## config.mk

```make
export PLATFORM = ihp-sg13g2
export DESIGN_NAME = alu_arbiter
export DESIGN_NICKNAME = d
export VERILOG_FILES = /design/src/rtl/alu_arbiter.sv
export SDC_FILE = /design/constraint.sdc
export NUM_CORES = 1
export LEC_CHECK = 0
export BUFFER_PORTS_ARGS = -buffer_cell sg13g2_buf_2
export CORE_MARGIN = 20
export CORE_UTILIZATION = 40
export DETAILED_ROUTE_END_ITERATION = 6
export PLACE_DENSITY = 0.66
export SYNTH_ARGS = -nofsm -noshare
export SYNTH_HDL_FRONTEND = slang
export SYNTH_SLANG_ARGS = --single-unit
```

## constraint.sdc

```tcl
create_clock -name clk -period 1.2 [get_ports clk]
set_input_delay 0.36 -clock clk [delete_from_list [all_inputs] [get_ports clk]]
set_output_delay 0.36 -clock clk [all_outputs]
set_load 0.05 [all_outputs]
```

## src/rtl/alu_arbiter.sv

```systemverilog
// Round-robin arbiter sharing one combinational ALU between two requesters.
// Operands are registered in front of the ALU; the result returns as a one-cycle tagged strobe.
module alu_arbiter #(
  parameter bit PRIO_INIT = 1'b0
) (
  input  logic        clk,
  input  logic        rst_n,

  input  logic        req0_valid,
  input  logic [31:0] req0_a,
  input  logic [31:0] req0_b,
  input  logic [2:0]  req0_func,
  input  logic        req0_f7,
  output logic        req0_ready,

  input  logic        req1_valid,
  input  logic [31:0] req1_a,
  input  logic [31:0] req1_b,
  input  logic [2:0]  req1_func,
  input  logic        req1_f7,
  output logic        req1_ready,

  output logic [31:0] alu_value1,
  output logic [31:0] alu_value2,
  output logic [2:0]  alu_func_type,
  output logic        alu_f7_bit,
  input  logic [31:0] alu_result,

  output logic        rsp_valid,
  output logic        rsp_id,
  output logic [31:0] rsp_data,
  output logic        busy
);

  typedef enum logic [0:0] {StIdle, StExec} state_e;

  state_e      state_q, state_d;
  logic        last_grant_q;
  logic        id_q;
  logic        gnt0, gnt1;
  logic        accept0, accept1;

  // On a tie, the requester not granted last time wins.
  always_comb begin
    gnt0 = 1'b0;
    gnt1 = 1'b0;
    if (state_q == StIdle) begin
      if (req0_valid && req1_valid) begin
        gnt0 = last_grant_q;
        gnt1 = ~last_grant_q;
      end else begin
        gnt0 = req0_valid;
        gnt1 = req1_valid;
      end
    end
  end

  assign req0_ready = gnt0;
  assign req1_ready = gnt1;
  assign accept0    = req0_valid & gnt0;
  assign accept1    = req1_valid & gnt1;
  assign busy       = (state_q == StExec);

  always_comb begin
    state_d = state_q;
    unique case (state_q)
      StIdle: if (accept0 || accept1) state_d = StExec;
      StExec: state_d = StIdle;
      default: state_d = StIdle;
    endcase
  end

  always_ff @(posedge clk or negedge rst_n) begin
    if (!rst_n) begin
      state_q <= StIdle;
    end else begin
      state_q <= state_d;
    end
  end

  // Operand registers keep the last operation between requests.
  always_ff @(posedge clk or negedge rst_n) begin
    if (!rst_n) begin
      alu_value1    <= '0;
      alu_value2    <= '0;
      alu_func_type <= '0;
      alu_f7_bit    <= 1'b0;
      id_q          <= 1'b0;
      last_grant_q  <= ~PRIO_INIT;
    end else if (accept0) begin
      alu_value1    <= req0_a;
      alu_value2    <= req0_b;
      alu_func_type <= req0_func;
      alu_f7_bit    <= req0_f7;
      id_q          <= 1'b0;
      last_grant_q  <= 1'b0;
    end else if (accept1) begin
      alu_value1    <= req1_a;
      alu_value2    <= req1_b;
      alu_func_type <= req1_func;
      alu_f7_bit    <= req1_f7;
      id_q          <= 1'b1;
      last_grant_q  <= 1'b1;
    end
  end

  always_ff @(posedge clk or negedge rst_n) begin
    if (!rst_n) begin
      rsp_valid <= 1'b0;
      rsp_id    <= 1'b0;
      rsp_data  <= '0;
    end else if (state_q == StExec) begin
      rsp_valid <= 1'b1;
      rsp_id    <= id_q;
      rsp_data  <= alu_result;
    end else begin
      rsp_valid <= 1'b0;
    end
  end

endmodule

```

* Yosys cells after proc, flatten, opt, wreduce, memory -nomap -nowiden
Cells that the tools add are included.
** Cells by class
- Divide/modulo/power cells :: 0
- Mux-type cells :: 17
- Bitwise gates (word level) :: 4
- Equal/unequal tests :: 0
- Multipliers :: 0
- Order comparisons :: 0
- Shifts and indexed selects :: 0
- Reductions and logical operators :: 3
- Add/subtract/negate cells :: 0
** Operator list (count)
- two-way mux 32 bit :: 4
- two-way mux 1 bit :: 10
- two-way mux 3 bit :: 2
- AND 1 bit :: 2
- NOT 1 bit :: 2
- one-hot mux 1 bit (2 select lines) :: 1
- nonzero test 2 bit :: 1
- logical AND 1 bit :: 1
- logical OR 1 bit :: 1
** Word-level totals
- ROM bits :: 0
- Latch bits :: 0
- Output and inout port bits :: 105
- Memories kept :: 0
- Register bits after elaboration :: 105
- Logic and storage cells :: 34
- Memory bits (writable) :: 0

* Logic depth before layout (Yosys ltp)
Gate-level depths: netlist of the first run.
- Word-level depth :: 7
- Gate-level depth with buffers :: 7
- Depth with buffers taken out :: 3

* Worst setup path before layout of the first run
No wires, ideal clock.
- Path type :: register to output
- Start :: reg state_q (netlist: busy)
- End :: out req1_ready
- Data required time :: 0.840 ns
- Cell stages (with the launch flop) :: 5
- Arrival :: 0.962 ns
- Buffers on the path :: 2
- Setup slack :: -0.122 ns
- Cell sequence :: dfrbpq_1 -> buf_8 -> buf_4 -> nand2b_1 -> a21oi_1
** Between the ends
- Cells in the longest elaborated chain, start to end :: 1
** RTL lines
- start, declared :: line 37 : state_e state_q, state_d;
- start signal, assigned :: line 75 : state_q <= StIdle;
- start signal, assigned :: line 77 : state_q <= state_d;
- two-way mux 1 bit :: line 47 : if (state_q == StIdle) begin
- end, declared :: line 21 : output logic req1_ready,
No other way between the ends.

* Worst setup path in the final report of the first run
Ends and elaborated chain as after synthesis.

==> run summary, run 1 <==
- **worst hold-check slack** 249 ps
- **largest area contributor in the synthesized netlist** sg13g2_dfrbpq_1
- **Leakage Power** 854 nW
- **launch point of the critical path** busy$_DFF_PN0_
- **Setup TNS** -1.47 ps
- **shortest clock period the worst path allows after layout** 1200 ps
- **remaining max-slew budget at the tightest pin** 89.6%
- **Filler cells** 1486
- **worst-case register-to-register setup slack** 80 ps
- **cts bufs inserted** 17
- **Synth top area share** 47.0%
- **RSZ-0062 raised after global routing** yes
- **number of cells on the worst hold path** 2
- **synthesis-to-finish area growth** 37.2%
- **required time worst endpoint** 840 ps
- **Max IR drop VDD** 8.38 mV
- **core footprint** 26800 um2
- **worst flop-to-flop path startpoint** busy$_DFF_PN0_
- **number of clock sinks** 105
- **number of placement rows** 43
- **number of DRC violations after detailed-routing iteration 0** 417
- **initial antenna violation count** 0
- **standard cell area after detailed placement** 14100 um2
- **upper clock frequency limit** 832 MHz
- **post-route design area** 15000 um2
- **critical path arrival** 840 ps
- **final hold violation count** 0
- **number of distinct library cell variants in the gate-level netlist after synthesis** 23
- **number of nets in the finished design** 1150
- **CP max stage delay** 210 ps
- **CTS tree** built
- **routed wirelength normalized by instance count** 31.6 um
- **Reg clk slew, reported paths** 30 ps
- **sequence of cells on the critical path** nand2b_2 -> a21oi_2 -> buf_8
- **end of the worst hold path** rsp_data[6]$_DFFE_PN0P_
- **Setup violations, final** 1
- **Vias per Instance** 6.09
- **post-route worst setup slack** -1.47 ps
- **H-tree depth reported by CTS** 4
- **outcome** finished, violations left
- **final std cells w/o fill** 983
- **die area** 42200 um2
- **Die X-Extent** 205 um
- **number of hold-repair buffers added at the cts stage** 0
- **kind of critical path** flop to primary output
- **number of port buffers** 276
- **Net Count, Synth** 746
- **length of the first detailed-routing pass in iterations** 5
- **DP Cell Count** 951
- **Post-Syn Area per Cell** 19.1 um2
- **share of layout cells above drive strength 1** 41.0%
- **terminus of the critical flop-to-flop path** alu_value2[15]$_DFFE_PN0P_
- **reported max-cap violation count** 0
- **Hold Crit Class** input pin to flop
- **Final period util** 100%
- **diode count** 0
- **post-route antenna net violation count** 0
- **total power draw** 12.4 mW
- **first-pass GRT wire length** 45400 um
- **power density over the cells** 829 nW/um2
- **effective utilization at floorplan** 40.8%
- **cell count of the worst reg-to-reg path** 9
- **gate count after technology mapping** 574
- **largest clock skew in the final design** 3.88 ps
- **main area contributors after synthesis** sg13g2_dfrbpq_1 47%, sg13g2_a221oi_1 9.0%, sg13g2_nor4_1 6.5%, sg13g2_mux2_1 5.6%, sg13g2_nor3_1 5.6%
- **Tap Cells** 0
- **worst-case clock buffer depth** 2
- **synthesis warning total** 1
- **violated checks** fanout limit, setup timing
- **I/O pin count** 277
- **Post-Place Worst Slack** -111 ps
- **buffer type at the clock tree root** sg13g2_buf_8
- **GRT Resource Usage Total** 9.64%
- **die extent in y** 205 um
- **total congestion overflow after global routing** 0
- **insertion delay of the later-clocked pin in the worst-skew pair** 300 ps
- **startpoint of the most critical hold path** alu_result[6]
- **vias after detailed routing** 5989
- **worst path bufs/invs** 1
- **pin count of the biggest net entering global routing** 17
- **number of global-route vias before repair** 6271
- **drt total wl** 31100 um
- **Yosys reg bits** 105
- **Worst Tran Pin Value** 261 ps
- **Final Util** 55.9%
- **nature of the critical path endpoint** primary output
- **Worst path top cell family by delay** flip-flops
- **Pins Over Slew Limit** 0
- **number of max-fanout violations in the final report** 1
- **slowest stage cell, crit path** sg13g2_dfrbpq_2
- **combined area of all synthesized cells** 10900 um2
- **biggest fanout along the worst timing path** 5
- **routability congestion estimate** 0.578
- **Critical Path Start Type** flop
- **final HPWL from detailed placement** 25500 um
- **number of remaining DRC errors** 0
- **proportion of synthesized chip area in sequential cells** 47.0%
==> cell usage after synthesis (all sizes together) <==
cell type,count
nor3,68
or2,69
nor2b,1
nand2,2
a21o,1
and2,2
inv,5
nand2b,1
buf,81
a221oi,68
mux2,34
a21oi,69
nor4,68
dfrbpq,105
==> placed cells by master (no fill, tap or decap), drive strengths merged <==
master,count
a21o,1
nor3,68
mux2,34
a221oi,68
buf,483
or2,69
a21oi,69
and2,2
nor4,68
nor2b,1
nand2,2
nand2b,1
inv,12
dfrbpq,105
==> state kept, by name (all words and copies together), names as in the netlist <==
register and cells:
alu_f7_bit 1, alu_func_type 3, alu_value1 32, alu_value2 32, busy 1, id_q 1
last_grant_q 1, rsp_data 32, rsp_id 1, rsp_valid 1
==> routing by layer <==
layer | up-vias | wire length [um] | track usage (%)
Metal1 | 3103 | - | -
Metal2 | 2750 | 17700 | 26.1
Metal3 | 136 | 12500 | 13.9
Metal4 | 0 | 835 | 0.107
Metal5 | - | 0 | 0
==> where the power goes <==
group	switching [mW]	internal, mW
Sequential	0.247	5.58
Combinational	2.27	1.30
Clock	1.04	2.01
Total	3.55	8.90
==> cells by family after synthesis <==
kind of cell / count (synthesis) / share of synthesized area, %
simple gates: 211 / 19.0
compound gates: 138 / 15.0
flops: 105 / 47.0
buf+inv: 86 / 13.3
mux: 34 / 5.64
==> layout make-up <==
cell class                      count  area, um2  share of cell area, %
Clock buffer                       17        749                   4.99
Clock inverter                      7       38.1                  0.254
Inverter                            5       43.5                  0.290
Multi-Input combinational cell    383       4370                   29.1
Sequential cell                   105       5150                   34.3
Timing Repair Buffer              466       4660                   31.0
==> timing repair <==
item                                    CTS  global route
endpoints found under the setup margin   17            13
resized for setup                        11             6
pin swaps                                 1             1
setup buffers                             5             3
==> how the worst max path moves through the flow <==
stage                                 end  slack, ps  cells after the start
2_1_floorplan                  req1_ready         10                      4
3_3_place_gp                   req0_ready        -40                      5
3_5_place_dp   alu_value2[15]$_DFFE_PN0P_       -110                      8
4_1_cts                        req1_ready        -40                      3
5_1_grt                        req1_ready        -70                      3
6_report                       req1_ready         -1                      3
(Power assumes the default switching activity.)
==> inputs of run 2 (changes only) <==
--- a/config.mk
+++ b/config.mk
@@ -5,9 +5,10 @@
 export SDC_FILE = /design/constraint.sdc
 export NUM_CORES = 1
 export LEC_CHECK = 0
-export BUFFER_PORTS_ARGS = -buffer_cell sg13g2_buf_2
+export BUFFER_PORTS_ARGS = -buffer_cell sg13g2_buf_4
 export CORE_MARGIN = 20
 export CORE_UTILIZATION = 40
+export CTS_BUF_LIST = sg13g2_buf_8
 export DETAILED_ROUTE_END_ITERATION = 6
 export PLACE_DENSITY = 0.66
 export SYNTH_ARGS = -nofsm -noshare
==> constraint.sdc (replaced) <==
create_clock -name clk -period 1.5 [get_ports clk]
set_input_delay 0.45 -clock clk [delete_from_list [all_inputs] [get_ports clk]]
set_output_delay 0.45 -clock clk [all_outputs]
set_load 0.05 [all_outputs]
==> run summary, run 2 (synthesis gave the netlist of run 1 again) <==
- **kind of critical path** input pin to primary output
- **final std cells w/o fill** 958
- **core footprint** 26800 um2
- **final hold violation count** 0
- **end of the worst hold path** alu_func_type[1]$_DFFE_PN0P_
- **number of placement rows** 43
- **cell count of the worst reg-to-reg path** 5
- **Reg clk slew, reported paths** 30 ps
- **worst flop-to-flop path startpoint** busy$_DFF_PN0_
- **GRT Resource Usage Total** 9.87%
- **upper clock frequency limit** 736 MHz
- **share of layout cells above drive strength 1** 37.0%
- **Tap Cells** 0
- **cts bufs inserted** 17
- **CTS tree** built
- **number of clock sinks** 105
- **slowest stage cell, crit path** sg13g2_buf_4
- **number of cells on the worst hold path** 2
- **I/O pin count** 277
- **H-tree depth reported by CTS** 4
- **sequence of cells on the critical path** buf_4 -> nor2b_2 -> nand2_1 -> inv_1 -> buf_4
- **synthesis-to-finish area growth** 40.3%
- **number of port buffers** 276
- **most common cell type on the critical path** sg13g2_buf_4
- **routed wirelength normalized by instance count** 32.5 um
- **pin count of the biggest net entering global routing** 17
- **worst-case clock buffer depth** 2
- **Final Util** 57.2%
- **remaining max-slew budget at the tightest pin** 89.9%
- **buffer type at the clock tree root** sg13g2_buf_8
- **CP max stage delay** 130 ps
- **required time worst endpoint** 1050 ps
- **effective utilization at floorplan** 40.8%
- **die area** 42200 um2
- **buffer count from post-CTS setup fixing** 0
- **biggest fanout along the worst timing path** 4
- **number of global-route vias before repair** 6304
- **Critical Path Start Type** input pin
- **final HPWL from detailed placement** 26500 um
- **Hold Crit Class** flop to flop
- **number of nets in the finished design** 1125
- **die extent in y** 205 um
- **Worst path top cell family by delay** buffers and inverters
- **Leakage Power** 843 nW
- **Pins Over Slew Limit** 0
- **startpoint of the most critical hold path** alu_func_type[1]$_DFFE_PN0P_
- **violated checks** fanout limit
- **top library cells by usage in the layout, fill and taps aside** 281 x sg13g2_buf_4, 118 x sg13g2_buf_1, 105 x sg13g2_dfrbpq_1
- **critical path arrival** 910 ps
- **number of remaining DRC errors** 0
- **Setup TNS** 0 ps
- **total congestion overflow after global routing** 0
- **total of cells resized after clock tree synthesis** 0
- **largest clock skew in the final design** 2.39 ps
- **diode count** 0
- **nature of the critical path endpoint** primary output
- **number of hold-repair buffers added at the cts stage** 0
- **number of max-fanout violations in the final report** 1
- **terminus of the critical flop-to-flop path** rsp_data[29]$_DFFE_PN0P_
- **number of DRC violations after detailed-routing iteration 0** 420
- **DP Cell Count** 934
- **Metal4 routed WL** 917 um
- **Die X-Extent** 205 um
- **Worst Tran Pin Value** 253 ps
- **routability congestion estimate** 0.576
- **RSZ-0062 raised after global routing** no
- **Final period util** 90.6%
- **shortest clock period the worst path allows after layout** 1360 ps
- **Vias per Instance** 6.27
- **Setup violations, final** 0
- **power density over the cells** 603 nW/um2
- **outcome** finished, violations left
- **drt total wl** 31100 um
- **Metal3 layer wire length in the routed design** 12300 um
- **first-pass GRT wire length** 46600 um
- **length of the first detailed-routing pass in iterations** 4
- **post-route antenna net violation count** 0
- **top flop regs** alu_value1 (32), alu_value2 (32), rsp_data (32)
- **initial antenna violation count** 0
- **vias after detailed routing** 6005
- **commonest non-fill, non-tap cell in the layout** sg13g2_buf_4
- **Max IR drop VDD** 14.5 mV
- **worst-case register-to-register setup slack** 270 ps
- **reported max-cap violation count** 0
- **worst path bufs/invs** 3
- **insertion delay of the later-clocked pin in the worst-skew pair** 230 ps
- **WL Metal2** 17900 um
run 2: worst min-delay path: cells and delay by family, from the launching register on:
family | cells | cell delay [ps]
DFF | 1 | 180
AOI/OAI and AO/OA | 1 | 50
and+or+nand+nor | 1 | 40
run 2: stage by stage:
| stage | instance area, um2 | hold slack (ps) | setup WS (ps) | power, mW |
|---|---|---|---|---|
| after floorplan | 10900 | 292 | 58.8 | 6.53 |
| after detailed placement | 14900 | 289 | 36.9 | 7.76 |
| after CTS | 15300 | 301 | 128 | 9.31 |
| after global routing | 15300 | 317 | 95.9 | 9.60 |
| after global placement | 14900 | 289 | 109 | 7.72 |
| final | 15300 | 300 | 140 | 9.25 |
run 2: area by class of cell:
class                      instances  area [um2]
multi-input combinational        383        4340
timing repair buffer             441        5390
inverter                           5        38.1
sequential                       105        5140
clock buffer                      17         401
clock inverter                     7        38.1
fill                            1454       11500
run 2: routing by layer:
layer | GRT usage, % | vias up | part of all wire (%)
Metal5 | 0 | - | 0.0064
Metal4 | 0.298 | 2 | 2.9
Metal3 | 13.9 | 161 | 39
Metal2 | 26.9 | 2800 | 58
Metal1 | - | 3042 | -
run 2: worst max path at each step:
stage	start	end	slack (ps)	cells after the start
floorplan	req1_valid	req0_ready	60	7
global placement	req0_valid	alu_value1[26]$_DFFE_PN0P_	110	7
finish	req0_valid	req0_ready	140	5
detailed placement	req0_valid	alu_value1[3]$_DFFE_PN0P_	40	8
CTS	req0_valid	req0_ready	130	5
global route	req1_valid	req1_ready	100	4
run 2: where the power goes:
| part | switching (mW) | internal, mW | total, mW |
|---|---|---|---|
| Sequential | 0.241 | 4.46 | 4.70 |
| Clock | 0.692 | 0.841 | 1.53 |
| Combinational | 1.77 | 1.24 | 3.01 |
